[config.mk]
export PLATFORM = asap7
export DESIGN_NAME = bcd_countdown_flat
export DESIGN_NICKNAME = d
export VERILOG_FILES = /design/src/rtl/bcd_countdown_if.sv /design/src/rtl/bcd_countdown.sv /design/src/flat_wrapper.sv
export SDC_FILE = /design/constraint.sdc
export NUM_CORES = 1
export LEC_CHECK = 0
export ABC_AREA = 1
export BUFFER_PORTS_ARGS = -buffer_cell BUFx2_ASAP7_75t_R
export CAP_MARGIN = 20
export CORE_ASPECT_RATIO = 0.9
export CORE_UTILIZATION = 57
export CORNER = BC
export DETAILED_ROUTE_END_ITERATION = 10
export PLACE_DENSITY_LB_ADDON = 0.15
export SYNTH_ARGS = -nofsm -noshare
export SYNTH_HDL_FRONTEND = slang
export SYNTH_SLANG_ARGS = --single-unit
[constraint.sdc]
# times in ps, capacitances in fF
create_clock -name clock -period 180 [get_ports clock]
set_input_delay 18 -clock clock [delete_from_list [all_inputs] [get_ports clock]]
set_output_delay 18 -clock clock [all_outputs]
set_load 0.5 [all_outputs]
[src/rtl/bcd_countdown_if.sv]
// Control and data bundle for bcd_countdown: load/start/enable in, BCD count and status out.
interface bcd_countdown_if #(
   parameter int unsigned DIGITS = 2
);
   logic                  load;
   logic [4*DIGITS-1:0]   load_value;
   logic                  start;
   logic                  enable;
   logic [4*DIGITS-1:0]   digits;
   logic                  busy;
   logic                  zero;
   logic                  done;

   modport master (
      output load, load_value, start, enable,
      input  digits, busy, zero, done
   );

   modport slave (
      input  load, load_value, start, enable,
      output digits, busy, zero, done
   );
endinterface

[src/rtl/bcd_countdown.sv]
// Multi-digit BCD down-counter with IDLE/RUN/DONE control and a registered one-cycle done pulse.
// Optional BCD_COUNTDOWN_AUTORELOAD_EN: on 1->0 in RUN, reload the start value and keep running.
module bcd_countdown #(
   parameter int unsigned DIGITS = 2
) (
   input  logic             clock,
   input  logic             reset,
   bcd_countdown_if.slave   bus
);
   localparam int unsigned W = 4 * DIGITS;

   typedef enum logic [1:0] {IDLE, RUN, DONE} state_t;

   state_t         state_q, state_d;
   logic [W-1:0]   digits_q, digits_d;
   logic [W-1:0]   reload_q, reload_d;
   logic           done_q, done_d;
   logic           busy_q, busy_d;
   logic           zero_w;
   logic           one_w;

   function automatic logic [W-1:0] bcd_clamp(input logic [W-1:0] v);
      logic [W-1:0] r;
      r = v;
      for (int unsigned i = 0; i < DIGITS; i++) begin
         if (v[4*i +: 4] > 4'd9) r[4*i +: 4] = 4'd9;
      end
      return r;
   endfunction

   // Digit 0 always borrows in; a zero digit under borrow becomes 9 and passes the borrow on.
   function automatic logic [W-1:0] bcd_dec(input logic [W-1:0] v);
      logic [W-1:0] r;
      logic         borrow;
      logic [3:0]   nib;
      r      = v;
      borrow = 1'b1;
      for (int unsigned i = 0; i < DIGITS; i++) begin
         nib = v[4*i +: 4];
         if (borrow) begin
            if (nib == 4'd0) begin
               nib = 4'd9;
            end else begin
               nib    = nib - 4'd1;
               borrow = 1'b0;
            end
         end
         r[4*i +: 4] = nib;
      end
      return r;
   endfunction

   assign zero_w = (digits_q == '0);
   assign one_w  = (digits_q == W'(1));

   always_comb begin
      state_d  = state_q;
      digits_d = digits_q;
      reload_d = reload_q;
      done_d   = 1'b0;
      if (bus.load) begin
         digits_d = bcd_clamp(bus.load_value);
         reload_d = bcd_clamp(bus.load_value);
         state_d  = IDLE;
      end else begin
         unique case (state_q)
            IDLE: begin
               if (bus.start) begin
                  if (zero_w) begin
                     state_d = DONE;
                     done_d  = 1'b1;
                  end else begin
                     state_d = RUN;
                  end
               end
            end
            RUN: begin
               if (bus.enable && !zero_w) begin
                  if (one_w) begin
                     done_d = 1'b1;
`ifdef BCD_COUNTDOWN_AUTORELOAD_EN
                     if (reload_q != '0) begin
                        digits_d = reload_q;
                     end else begin
                        digits_d = '0;
                        state_d  = DONE;
                     end
`else
                     digits_d = '0;
                     state_d  = DONE;
`endif
                  end else begin
                     digits_d = bcd_dec(digits_q);
                  end
               end
            end
            DONE: begin
               if (bus.start) begin
                  if (reload_q == '0) begin
                     done_d = 1'b1;
                  end else begin
                     digits_d = reload_q;
                     state_d  = RUN;
                  end
               end
            end
            default: state_d = IDLE;
         endcase
      end
      busy_d = (state_d == RUN);
   end

   always_ff @(posedge clock) begin
      if (reset) begin
         state_q  <= IDLE;
         digits_q <= '0;
         reload_q <= '0;
         done_q   <= 1'b0;
         busy_q   <= 1'b0;
      end else begin
         state_q  <= state_d;
         digits_q <= digits_d;
         reload_q <= reload_d;
         done_q   <= done_d;
         busy_q   <= busy_d;
      end
   end

   assign bus.digits = digits_q;
   assign bus.busy   = busy_q;
   assign bus.done   = done_q;
   assign bus.zero   = zero_w;
endmodule
[src/flat_wrapper.sv]
// flat-port wrapper written by rule: the top's interface ports become plain ports
module bcd_countdown_flat 
#(
   parameter int unsigned DIGITS = 2
)
  (clock, reset, bus_load, bus_load_value, bus_start, bus_enable, bus_digits, bus_busy, bus_zero, bus_done);
  bcd_countdown_if #(.DIGITS(DIGITS)) bus_i ();
  input  logic clock;
  input  logic reset;
  input wire logic [$bits(bus_i.load)-1:0] bus_load;
  input wire logic [$bits(bus_i.load_value)-1:0] bus_load_value;
  input wire logic [$bits(bus_i.start)-1:0] bus_start;
  input wire logic [$bits(bus_i.enable)-1:0] bus_enable;
  output wire logic [$bits(bus_i.digits)-1:0] bus_digits;
  output wire logic [$bits(bus_i.busy)-1:0] bus_busy;
  output wire logic [$bits(bus_i.zero)-1:0] bus_zero;
  output wire logic [$bits(bus_i.done)-1:0] bus_done;
  assign bus_i.load = bus_load;
  assign bus_i.load_value = bus_load_value;
  assign bus_i.start = bus_start;
  assign bus_i.enable = bus_enable;
  assign bus_digits = bus_i.digits;
  assign bus_busy = bus_i.busy;
  assign bus_zero = bus_i.zero;
  assign bus_done = bus_i.done;
  bcd_countdown #(.DIGITS(DIGITS)) u_core (.clock(clock), .reset(reset), .bus(bus_i));
endmodule
# Word-level counts from Yosys, hierarchy flattened
# Index checks and enable logic that the tools add are counted.
# word_totals
output_inout_bits,11
reg_bits,20
ramBits,0
mem_count,0
word_cells,60
input_bits,13
rom_bits,0
latch_bits,0
# op_classes
n_addsub,2
div,0
n_bitwise,0
reduce_logical,11
order_cmp,2
multipliers,0
n_shift,0
n_eq_ne,8
mux,31
# op_table
cell,n
8-bit 2-to-1 mux,5
4-bit 2-to-1 mux,5
8-bit zero test,2
8-bit one-hot mux with 2 select lines,1
2-bit 2-to-1 mux,7
1-bit 2-to-1 mux,11
8-bit by 1-bit equality test with 1-bit output (second input constant),1
4-bit > comparator (second input constant),2
4-bit zero test,2
4-bit by 1-bit subtractor with 4-bit output (second input constant),2
3-bit inequality test (second input constant),2
2-bit one-hot mux with 3 select lines,1
5-bit AND reduction,1
2-bit by 1-bit equality test with 1-bit output (second input constant),2
4-bit by 2-bit inequality test with 1-bit output (second input constant),1
4-bit AND reduction,1
3-bit by 2-bit inequality test with 1-bit output (second input constant),1
1-bit one-hot mux with 3 select lines,1
3-bit nonzero test,1
2-bit equality test (second input constant),1
2-bit zero test,1
2-bit OR reduction,1
1-bit logical AND,1
1-bit zero test,1

# Longest topological paths before layout
# Gate-level depths: netlist of run 1.
# logic_depth
ltp_word,11
depth_mapped,9
mapped_depth_nobuf,9

# Worst setup path after synthesis of run 1
# OpenSTA, ideal clock, no wires.
# synth_path
kind,register -> register
startpoint,"register u_core.digits_q[1], in the netlist u_core.bus.digits[1]"
endpoint,"register u_core.digits_q[1], in the netlist u_core.bus.digits[1]"
required_time_ps,169.7
stages_incl_launch_ff,8
path_slack_ps,5.6
path_buffers,0
period_less_slack_ps,174.4
t_arrival_ps,164.1
setup_time_ps,10.3
cell_sequence,DFFHQNx1 > NAND2x2 > NOR2x2 > AOI21x1 > AOI21x1 > NAND2x2 > OA21x2 > NOR2x2
# synth_via
elab_chain_cells,6
elab_cells_between_ends,13
cone_classes,add/sub: 1; eq/ne: 2; mux: 5; reduce/logical: 5
# synth_rtl
item,line_no,rtl
"start, declared",bcd_countdown.sv:15,"logic [W-1:0] digits_q, digits_d;"
"start signal, assigned",bcd_countdown.sv:122,digits_q <= digits_d;
4-bit by 1-bit subtractor with 4-bit output or 4-bit zero test (tied branches),"bcd_countdown.sv:44, bcd_countdown.sv:41",
4-bit 2-to-1 mux,bcd_countdown.sv:41,if (nib == 4'd0) begin
8-bit 2-to-1 mux,bcd_countdown.sv:79,if (one_w) begin
8-bit 2-to-1 mux,bcd_countdown.sv:78,if (bus.enable && !zero_w) begin
8-bit one-hot mux with 2 select lines,bcd_countdown.sv:66,unique case (state_q)
8-bit 2-to-1 mux,bcd_countdown.sv:61,if (bus.load) begin
# Several ways; a longest one is shown, not always the timed one. The select of a mux whose other input is x is not followed.
# A chain may end at the register's enable or synchronous reset.

# Final worst setup path of run 1
# layout_path
startpoint,"register u_core.digits_q[4], in the netlist u_core.bus.digits[4]"
endpoint,output bus_zero
# layout_via
elab_chain_cells,1
# layout_rtl
item,line_no,rtl
8-bit zero test,bcd_countdown.sv:53,assign zero_w = (digits_q == '0);
"end, declared",flat_wrapper.sv:16,output wire logic [$bits(bus_i.zero)-1:0] bus_zero;
# No other way between the ends.

==> results of run 1 <==
## sequential cells by signal, summed over array words and instances, names as in the netlist
| register | count |
|---|---|
| u_core.reload_q | 8 |
| u_core.bus.done | 1 |
| u_core.state_q | 2 |
| u_core.bus.digits | 8 |
## cells by family after synthesis
kind of cell,count (synthesis),share of synthesized area (%)
and+or+nand+nor,70,33.75
DFF,19,26.12
AOI/OAI and AO/OA,55,30.86
buffers and inverters,39,9.278
## power breakdown
part,internal (mW),switching (mW)
logic,0.0764,0.112
clock network,0.0298,0.0523
registers,0.173,0.0131
total,0.279,0.177
## cells in the mapped netlist
cell type / count / area share, %
OR4x1: 1 / 0.48
AO22x2: 1 / 0.69
AND3x1: 4 / 1.6
NAND3x1: 3 / 2.3
INVx4: 1 / 0.41
AOI22x1: 3 / 2.1
BUFx3: 1 / 0.41
AOI211x1: 2 / 1.6
OA211x2: 2 / 1.1
NAND3x2: 1 / 1.4
DFFHQNx1: 19 / 26
NOR2x2: 6 / 4.1
OA21x2: 3 / 1.4
OAI22x1: 2 / 1.4
INVx3: 2 / 0.69
OR2x2: 2 / 0.82
NOR3x1: 1 / 0.76
AND2x2: 6 / 2.5
AO32x1: 1 / 0.55
OAI21x1: 16 / 8.8
AOI21x1: 17 / 9.3
NOR2x1: 23 / 9.5
INVx1: 30 / 6.2
NAND2x2: 3 / 2.1
INVx2: 2 / 0.55
NAND2x1: 20 / 8.2
AO21x1: 7 / 2.9
AOI221x1: 1 / 0.96
BUFx2: 3 / 1.0
## routing by layer
metal | vias to the layer above | part of all wire [%]
M7 | - | 0
M6 | 0 | 0
M5 | 0 | 1.8
M4 | 11 | 8.9
M3 | 71 | 48
M2 | 810 | 41
M1 | 660 | -
## area by class of cell
type	count	area share, %
Multi-Input combinational cell	125	54.34
Tap cell	42	4.855
Inverter	35	6.590
Clock buffer	4	1.156
Timing Repair Buffer	36	11.10
Sequential cell	19	21.97
## timing repair
action / 4_1_cts / 5_1_grt
setup buffers: 0 / 0
hold buffers: 1 / 0
endpoints found under the hold margin: 4 / 0
endpoints found under the setup margin: 0 / 0
resized for setup: 0 / 0
## critical path: stages (launching register included)
cell      delay (ps)
DFFHQNx1          51
NAND2x2           18
NOR2x2            15
AND2x2            21
BUFx2             14
## final timing paths
kind / from / end / slack [ps]
worst max register to register: u_core.state_q[0]$_SDFF_PP0_ / u_core.bus.digits[5]$_SDFFE_PP0P_ / 8
worst min-delay path: bus_load_value[0] / u_core.reload_q[0]$_SDFFE_PP0P_ / 0.5
worst max-delay path: u_core.bus.digits[4]$_SDFFE_PP0P_ / bus_zero / 7
worst min register to register: u_core.reload_q[6]$_SDFFE_PP0P_ / u_core.reload_q[6]$_SDFFE_PP0P_ / 50
## cell usage in the layout (no fill, tap or decap)
master	count
INVx1	30
BUFx2	28
NOR2x1	23
NAND2x1	20
DFFHQNx1	19
AOI21x1	17
OAI21x1	16
BUFx3	12
AO21x1	7
NOR2x2	6
AND2x2	6
AND3x1	4
NAND2x2	3
NAND3x1	3
OA21x2	3
AOI22x1	3
INVx2	2
INVx3	2
OAI22x1	2
OR2x2	2
AOI211x1	2
OA211x2	2
INVx4	1
NAND3x2	1
OR4x1	1
AOI221x1	1
AO32x1	1
NOR3x1	1
AO22x2	1
==> metrics.md, run 1 <==
| Metric | Value |
|---|---|
| Run status | `finished clean` |
| Overflow after GRT | `0` |
| Die W | `between 8 and 9 microns` |
| Worst hold path class | `in2reg` |
| Worst slack, placed | `7.871 ps` |
| Setup Skew | `3.039 ps` |
| Final instance area | `25.22 sq um` |
| Hold Violations, Final | `0` |
| Total wire length | `392 microns` |
| Global placement routability congestion | `0.5640` |
| Fmax | `5778 MHz` |
| Estimated wirelength of the detail-placed design | `about 340 microns` |
| CTS tree | `done` |
| Max VDD drop | `4431 uV` |
| Drt drc | `0` |
| NumNets Final | `233` |
| Yosys Warn Count | `1` |
| Std-Cell Rows | `21` |
| First-pass GRT wire length | `674 microns` |
| Minimum clock period | `approximately 170 ps` |
| Post-synth cell types | `29` |
| DR WL M4 | `35 microns` |
| Total number of vias | `around 1,600` |
| Grt M2 use | `19.36%` |
| Reg2Reg Depth | `8` |
| MaxCap Viol Count | `0` |
| Reg area | `5.540 sq um` |
| H-tree depth | `1` |
| Pleak | `14.49 nW` |
| Worst slew pin tran | `46.69 ps` |
| Cell Area, Synth | `approximately 21 sq um` |
| Post-route ant nets | `0` |
| Crit Path Class | `reg2out` |
| Wire length on M3 | `187 microns` |
| Worst-Skew Late Latency | `~35 ps` |
| I/O Buffers | `23` |
| CP Launch Type | `flip-flop` |
| Root Buffer | `BUFx2` |
| Die height | `just under 8 microns` |
| GRT M4 Usage | `around 2.7%` |
| Worst-path clk slew | `26 ps` |
| M2 wire length | `162 microns` |
| Setup TNS | `0 ps` |
| # placed instances | `256` |
| Fill count | `211` |
| Grt M3 use | `15.50%` |
| Total GRT Usage | `between 8 and 9%` |
| TritonCTS Buffers | `3` |
| Hold path depth | `3` |
| DR pass1 iterations | `2` |
| Core Area | `36.13 sq um` |
| Vias/cell | `5.946` |
| Starting utilization of the core area | `58.72%` |
| Syn-to-layout area delta | `18.90%` |
| Largest net degree at the start of global routing | `12` |
| Crit path DAT | `155 ps` |
| Crit end category | `primary output` |
| Ratio of cells with drive above 1 in the final layout | `31.51%` |
| Vias in the first global route | `roughly 1,600` |
| WL/cell | `1.502 microns` |
| Worst hold margin | `slightly above 0.5 ps` |
| CP Max Fanout | `4` |
| Setup violations, final | `0` |
| Post-synthesis register bit count | `19` |
| Mean Syn Cell Area | `0.1159 sq um` |
| Worst setup margin | `6.944 ps` |
| RSZ-0062 raised after global routing | `false` |
| Total Power | `456.5 uW` |
| Mapped Nets | `approximately 200` |
| Diodes inserted | `0` |
| Max Slew Vio Count | `0` |
| Multi-input logic area | `13.71 sq um` |
| Post-synthesis instance total | `around 180` |
| Period utilization | `96.14%` |
| Slew Limit Headroom | `85.41%` |
| Core Util, Final | `69.81%` |
| DIE AREA | `65.64 sq um` |
| Clock Sinks | `19` |
| PD cells | `approximately 18,000 nW/um^2` |
| Most used routing layer | `M2` |
| Req. time, crit path | `~160 ps` |
| Iter 0 DRT Violations | `42` |
| Ports | `24` |
| Post-place instance area | `24.86 sq um` |
| Longest Clk Path Bufs | `2` |
| Register area share after synthesis | `26.12%` |
| Post-route insts no fill | `261` |
(Power assumes the default switching activity.)
==> inputs of run 2 (changes only) <==
--- a/config.mk
+++ b/config.mk
@@ -9,10 +9,11 @@
 export BUFFER_PORTS_ARGS = -buffer_cell BUFx2_ASAP7_75t_R
 export CAP_MARGIN = 20
 export CORE_ASPECT_RATIO = 0.9
-export CORE_UTILIZATION = 57
+export CORE_UTILIZATION = 60
 export CORNER = BC
 export DETAILED_ROUTE_END_ITERATION = 10
 export PLACE_DENSITY_LB_ADDON = 0.15
+export SETUP_SLACK_MARGIN = 5.0
 export SYNTH_ARGS = -nofsm -noshare
 export SYNTH_HDL_FRONTEND = slang
 export SYNTH_SLANG_ARGS = --single-unit
==> constraint.sdc (replaced) <==
# times in ps, capacitances in fF
create_clock -name clock -period 200 [get_ports clock]
set_input_delay 20 -clock clock [delete_from_list [all_inputs] [get_ports clock]]
set_output_delay 20 -clock clock [all_outputs]
set_load 0.5 [all_outputs]
==> run 2 against run 1 <==
Against the previous run: critical path depth up 5; via count up 1.4%; sequential share of layout area up 0.68 points; die area down 3.8%; power down 12%; flip-flop and latch count unchanged; first-iteration DRC count down 67%; sequential power down 9.7%; wire length up 0.51%; largest power group is now registers; highest routed layer unchanged.
==> metrics.md, run 2 (synthesis gave the netlist of run 1 again) <==
| Metric | Value |
|---|---|
| Max Slew Vio Count | `0` |
| Fmax | `5454 MHz` |
| Most frequent cells in the layout | `30 x INVx1, 28 x BUFx2, 23 x NOR2x1, 20 x NAND2x1, 19 x DFFHQNx1` |
| Ratio of cells with drive above 1 in the final layout | `28.91%` |
| TritonCTS Buffers | `3` |
| Fill count | `between 150 and 200` |
| Crit Path Class | `reg2reg` |
| Setup bufs post-CTS | `0` |
| Hold Crit Start | `bus_load_value[0]` |
| Std-Cell Rows | `20` |
| Setup Skew | `2.612 ps` |
| Global placement routability congestion | `0.5005` |
| Post-cts repair resize count | `0` |
| Clock Sinks | `19` |
| CP peak stage delay | `between 40 and 50 ps` |
| Multi-input logic area | `around 14 sq um` |
| Wire length on M3 | `185 microns` |
| First-pass GRT wire length | `~660 microns` |
| Setup TNS | `0 ps` |
| DR pass1 iterations | `2` |
| Overflow after GRT | `0` |
| Slew Limit Headroom | `between 70% and 80%` |
| Die W | `roughly 8.3 microns` |
| Total Power | `403.4 uW` |
| DR WL M4 | `36 microns` |
| Crit path max-delay family | `simple AND/OR/NAND/NOR gates` |
| Run status | `finished clean` |
| H-tree depth | `1` |
| Root Buffer | `BUFx2` |
| Critical path origin | `u_core.bus.digits[4]$_SDFFE_PP0P_` |
| I/O Buffers | `23` |
| Crit path DAT | `211 ps` |
| Total GRT Usage | `under 10%` |
| Iter 0 DRT Violations | `14` |
| Syn-to-layout area delta | `15.33%` |
| Vias/cell | `6.267` |
| NumNets Final | `225` |
| Worst path slowest cell | `DFFHQNx1` |
| Worst slack, placed | `between 15 and 20 ps` |
| Worst-path clk slew | `25 ps` |
| Largest net degree at the start of global routing | `13` |
| Period utilization | `91.68%` |
| Critical-path cell list | `NAND2x2 > NOR2x2 > INVx3 > NOR2x2 > NOR2x1 > INVx1 > OAI21x1 > NOR2x1 > NOR2x1` |
| PD cells | `about 16,000 nW/um^2` |
| Setup violations, final | `0` |
| Drt drc | `0` |
| MaxCap Viol Count | `0` |
| Hold Violations, Final | `0` |
| Starting utilization of the core area | `between 60 and 70%` |
| Die height | `7.640 microns` |
| Core Area | `33.53 sq um` |
| Worst setup margin | `16.63 ps` |
| Estimated wirelength of the detail-placed design | `322 microns` |
| Core Util, Final | `around 73%` |
| M2 wire length | `157 microns` |
| Bufs and invs on worst path | `2` |
| WL/cell | `1.570 microns` |
| Post-route ant nets | `0` |
| Ports | `24` |
| Max VDD drop | `4142 uV` |
| Worst hold path class | `in2reg` |
| Crit-path most repeated cell | `NOR2x1` |
| Total wire length | `394 microns` |
| Req. time, crit path | `228 ps` |
| Worst slew pin tran | `89.71 ps` |
| Minimum clock period | `183.4 ps` |
| Vias in the first global route | `~1,500` |
| Diodes inserted | `0` |
| CP Max Fanout | `4` |
| R2r setup slk | `17 ps` |
| Pleak | `13.85 nW` |
| Reg area | `approximately 5.5 sq um` |
| CTS tree | `done` |
| RSZ-0062 raised after global routing | `false` |
| Total number of vias | `1,573` |
| Most common cell after layout, fill and taps aside | `INVx1` |
| Longest Clk Path Bufs | `2` |
| Reg-to-Reg Start | `u_core.bus.digits[4]$_SDFFE_PP0P_` |
| CP Launch Type | `flip-flop` |
| Crit end category | `flip-flop` |
| Worst-Skew Late Latency | `34 ps` |
| DIE AREA | `63.16 sq um` |
run 2: cell count changes in the layout (fill, tap and decap cells not counted):
cell / delta
BUFx3: -8
run 2: area by class of cell:
| class | instances | area share, % |
|---|---|---|
| Sequential cell | 19 | 22.65 |
| Clock buffer | 4 | 1.192 |
| Inverter | 35 | 6.794 |
| Timing Repair Buffer | 28 | 8.582 |
| Multi-Input combinational cell | 125 | 56.02 |
| Tap cell | 40 | 4.768 |
run 2: worst paths after layout:
path	depth (start not counted)	endpoint
setup reg to reg	9	u_core.bus.digits[4]$_SDFFE_PP0P_
hold reg to reg	2	u_core.reload_q[6]$_SDFFE_PP0P_
hold / removal	3	u_core.reload_q[0]$_SDFFE_PP0P_
setup / recovery	9	u_core.bus.digits[4]$_SDFFE_PP0P_
run 2: tightest hold or removal path: stages:
cell and delay [ps]:
BUFx2 11, OAI21x1 12, AOI21x1 7
run 2: power breakdown:
part           switching [mW]  internal [mW]  total [mW]  leakage, nW
Combinational          0.0998         0.0631       0.163         10.6
Sequential             0.0116          0.156       0.168         3.08
Clock                  0.0462         0.0268      0.0730        0.174
Total                   0.158          0.246       0.403         13.8
run 2: per-stage QoR:
stage | hold WS [ps] | std cells | instance area (sq um)
final | 2.505 | 251 | 24.47
after global routing | 1.772 | 251 | 24.47
after CTS | 2.293 | 251 | 24.47
after detailed placement | 36.18 | 246 | 24.10
after global placement | 35.54 | 246 | 24.10
after floorplan | 25.20 | 183 | 21.21
run 2: timing repair:
action / in CTS / in global routing
hold buffers: 1 / 0
endpoints found under the setup margin: 0 / 0
endpoints found under the hold margin: 4 / 0
run 2: routing by layer:
| layer | track usage, % | part of all wire, % | vias to the layer above |
|---|---|---|---|
| M4 | 2.312 | 9.1 | 19 |
| M7 | 0 | 0 | - |
| M2 | 18.91 | 40 | 814 |
| M3 | 15.85 | 47 | 96 |
| M1 | - | - | 644 |
| M6 | 0 | 0 | 0 |
| M5 | 2.650 | 3.6 | 0 |
==> inputs of run 3 (changes only) <==
==> constraint.sdc (replaced) <==
# times in ps, capacitances in fF
create_clock -name clock -period 220 [get_ports clock]
set_input_delay 22 -clock clock [delete_from_list [all_inputs] [get_ports clock]]
set_output_delay 22 -clock clock [all_outputs]
set_load 0.5 [all_outputs]
==> run 3 against run 2 <==
Against the previous run: clock power shrank 10%; wire length shrank 2.3%; via count shrank 0.13%; sequential share of layout area grew 0.25 points; critical path depth shrank 2; hold slack gained 2.5 ps; flip-flop and latch count is the same; critical endpoint unchanged; register-to-register slack gained 15 ps.
==> metrics.md, run 3 (synthesis gave the netlist of run 1 again) <==
| Metric | Value |
|---|---|
| Hold Crit Start | `bus_load_value[0]` |
| Fill count | `around 180` |
| I/O Buffers | `23` |
| Post-cts repair resize count | `0` |
| H-tree depth | `1` |
| Crit-path most repeated cell | `AOI21x1` |
| Overflow after GRT | `0` |
| Hold path depth | `3` |
| Max VDD drop | `3683 uV` |
| Root Buffer | `BUFx2` |
| Total GRT Usage | `8.144%` |
| Final instance area | `24.20 sq um` |
| Slew Limit Headroom | `72.33%` |
| Fmax | `approximately 5300 MHz` |
| CP Max Fanout | `5` |
| Setup violations, final | `0` |
| Most frequent cells in the layout | `30 x INVx1, 28 x BUFx2, 23 x NOR2x1, 20 x NAND2x1, 19 x DFFHQNx1` |
| Largest net degree at the start of global routing | `13` |
| Ports | `24` |
| Run status | `finished clean` |
| Estimated wirelength of the detail-placed design | `324.3 microns` |
| Max Slew Vio Count | `0` |
| Worst hold path class | `in2reg` |
| Vias/cell | `about 6.3` |
| PD cells | `15,030 nW/um^2` |
| WL/cell | `1.552 microns` |
| Setup Skew | `around 2.4 ps` |
| Starting utilization of the core area | `63.26%` |
| Reg2Reg Depth | `7` |
| DIE AREA | `about 63 sq um` |
| First-pass GRT wire length | `659 microns` |
| Post-route insts no fill | `approximately 250` |
| Total Power | `363.8 uW` |
| Worst-path clk slew | `24 ps` |
| Ratio of cells with drive above 1 in the final layout | `27.88%` |
| Crit path max-delay family | `compound AO/OA/AOI/OAI gates` |
| Hold Violations, Final | `0` |
| Hold Path Sink | `u_core.reload_q[0]$_SDFFE_PP0P_` |
| R2r setup slk | `32 ps` |
| Global placement routability congestion | `approximately 0.50` |
| Worst slack, placed | `roughly 33 ps` |
| Worst path slowest cell | `DFFHQNx1` |
| Critical-path cell list | `NAND2x2 > NOR2x2 > AOI21x1 > AOI21x1 > AOI21x1 > OAI21x1 > NOR2x1` |
| Core Area | `33.53 sq um` |
| Worst setup margin | `32.00 ps` |
| Longest Clk Path Bufs | `2` |
| Total number of vias | `approximately 1,600` |
| Post-place instance area | `approximately 24 sq um` |
| MaxCap Viol Count | `0` |
| NumNets Final | `222` |
| Die height | `7.640 microns` |
| Syn-to-layout area delta | `14.09%` |
| Iter 0 DRT Violations | `51` |
| Total wire length | `385 microns` |
| Post-route ant nets | `0` |
| Core Util, Final | `72.17%` |
| Drt drc | `0` |
| # placed instances | `around 240` |
| Die W | `8.267 microns` |
| Setup TNS | `0 ps` |
| Period utilization | `85.45%` |
| Reg-to-Reg Start | `u_core.bus.digits[1]$_SDFFE_PP0P_` |
| Vias in the first global route | `between 1,500 and 2,000` |
| Clock Sinks | `19` |
| Std-Cell Rows | `20` |
| Most common cell after layout, fill and taps aside | `INVx1` |
| Crit Path Class | `reg2reg` |
| CP peak stage delay | `51 ps` |
| Crit end category | `flip-flop` |
| Pleak | `13.56 nW` |
| RSZ-0062 raised after global routing | `false` |
| Req. time, crit path | `246 ps` |
| Bufs and invs on worst path | `0` |
| DR pass1 iterations | `3` |
| Worst hold margin | `about 5.0 ps` |
| Crit path DAT | `214 ps` |
| Worst-Skew Late Latency | `34 ps` |
| TritonCTS Buffers | `3` |
| CTS tree | `done` |
| Worst slew pin tran | `88.53 ps` |
| CP Launch Type | `flip-flop` |
| Minimum clock period | `188.0 ps` |
| Diodes inserted | `0` |
| Worst R2R End | `u_core.bus.digits[4]$_SDFFE_PP0P_` |
==> run 3: how the worst max path moves through the flow <==
stage / startpoint / to / slack (ps) / depth (start not counted)
6_report: u_core.bus.digits[1]$_SDFFE_PP0P_ / u_core.bus.digits[4]$_SDFFE_PP0P_ / 32 / 7
5_1_grt: u_core.bus.digits[1]$_SDFFE_PP0P_ / u_core.bus.digits[6]$_SDFFE_PP0P_ / 25 / 7
4_1_cts: u_core.bus.digits[1]$_SDFFE_PP0P_ / u_core.bus.digits[4]$_SDFFE_PP0P_ / 33 / 7
3_5_place_dp: u_core.bus.digits[1]$_SDFFE_PP0P_ / u_core.bus.digits[1]$_SDFFE_PP0P_ / 33 / 7
3_3_place_gp: u_core.bus.digits[4]$_SDFFE_PP0P_ / u_core.bus.digits[6]$_SDFFE_PP0P_ / 34 / 7
2_1_floorplan: u_core.bus.digits[1]$_SDFFE_PP0P_ / u_core.bus.digits[1]$_SDFFE_PP0P_ / 46 / 7
==> run 3: tightest hold or removal path, delay by kind of cell <==
kind,cells,cell delay (ps)
AOI/OAI and AO/OA,2,19
buffers and inverters,1,11
==> run 3: what timing repair did <==
action,in CTS,in global routing
endpoints found under the hold margin,4,0
hold buffers,1,0
setup buffers,0,0
==> run 3: report_power, final <==
part	internal [mW]	switching (mW)	total, mW
Sequential	0.142	0.0109	0.153
Combinational	0.0560	0.0897	0.146
Clock	0.0244	0.0411	0.0655
==> run 3: per-layer routing <==
| metal | vias up | track usage [%] | wire length (microns) | part of all wire (%) |
|---|---|---|---|---|
| M5 | 0 | 2.371 | 13 | 3.4 |
| M7 | - | 0 | 0 | 0 |
| M4 | 15 | 2.510 | 35 | 9.1 |
| M1 | 638 | - | - | - |
| M6 | 0 | 0 | 0 | 0 |
| M3 | 88 | 15.90 | 184 | 48 |
| M2 | 830 | 18.91 | 152 | 39 |
==> run 3: cell type report <==
class / count / area (sq um) / share of cell area, %
flip-flops and latches: 19 / 5.540 / 22.89
inverters: 35 / 1.662 / 6.867
repair buffers: 25 / 1.837 / 7.590
well taps: 40 / 1.166 / 4.819
clock buffers: 4 / 0.2916 / 1.205
multi-input cells: 125 / 13.71 / 56.63
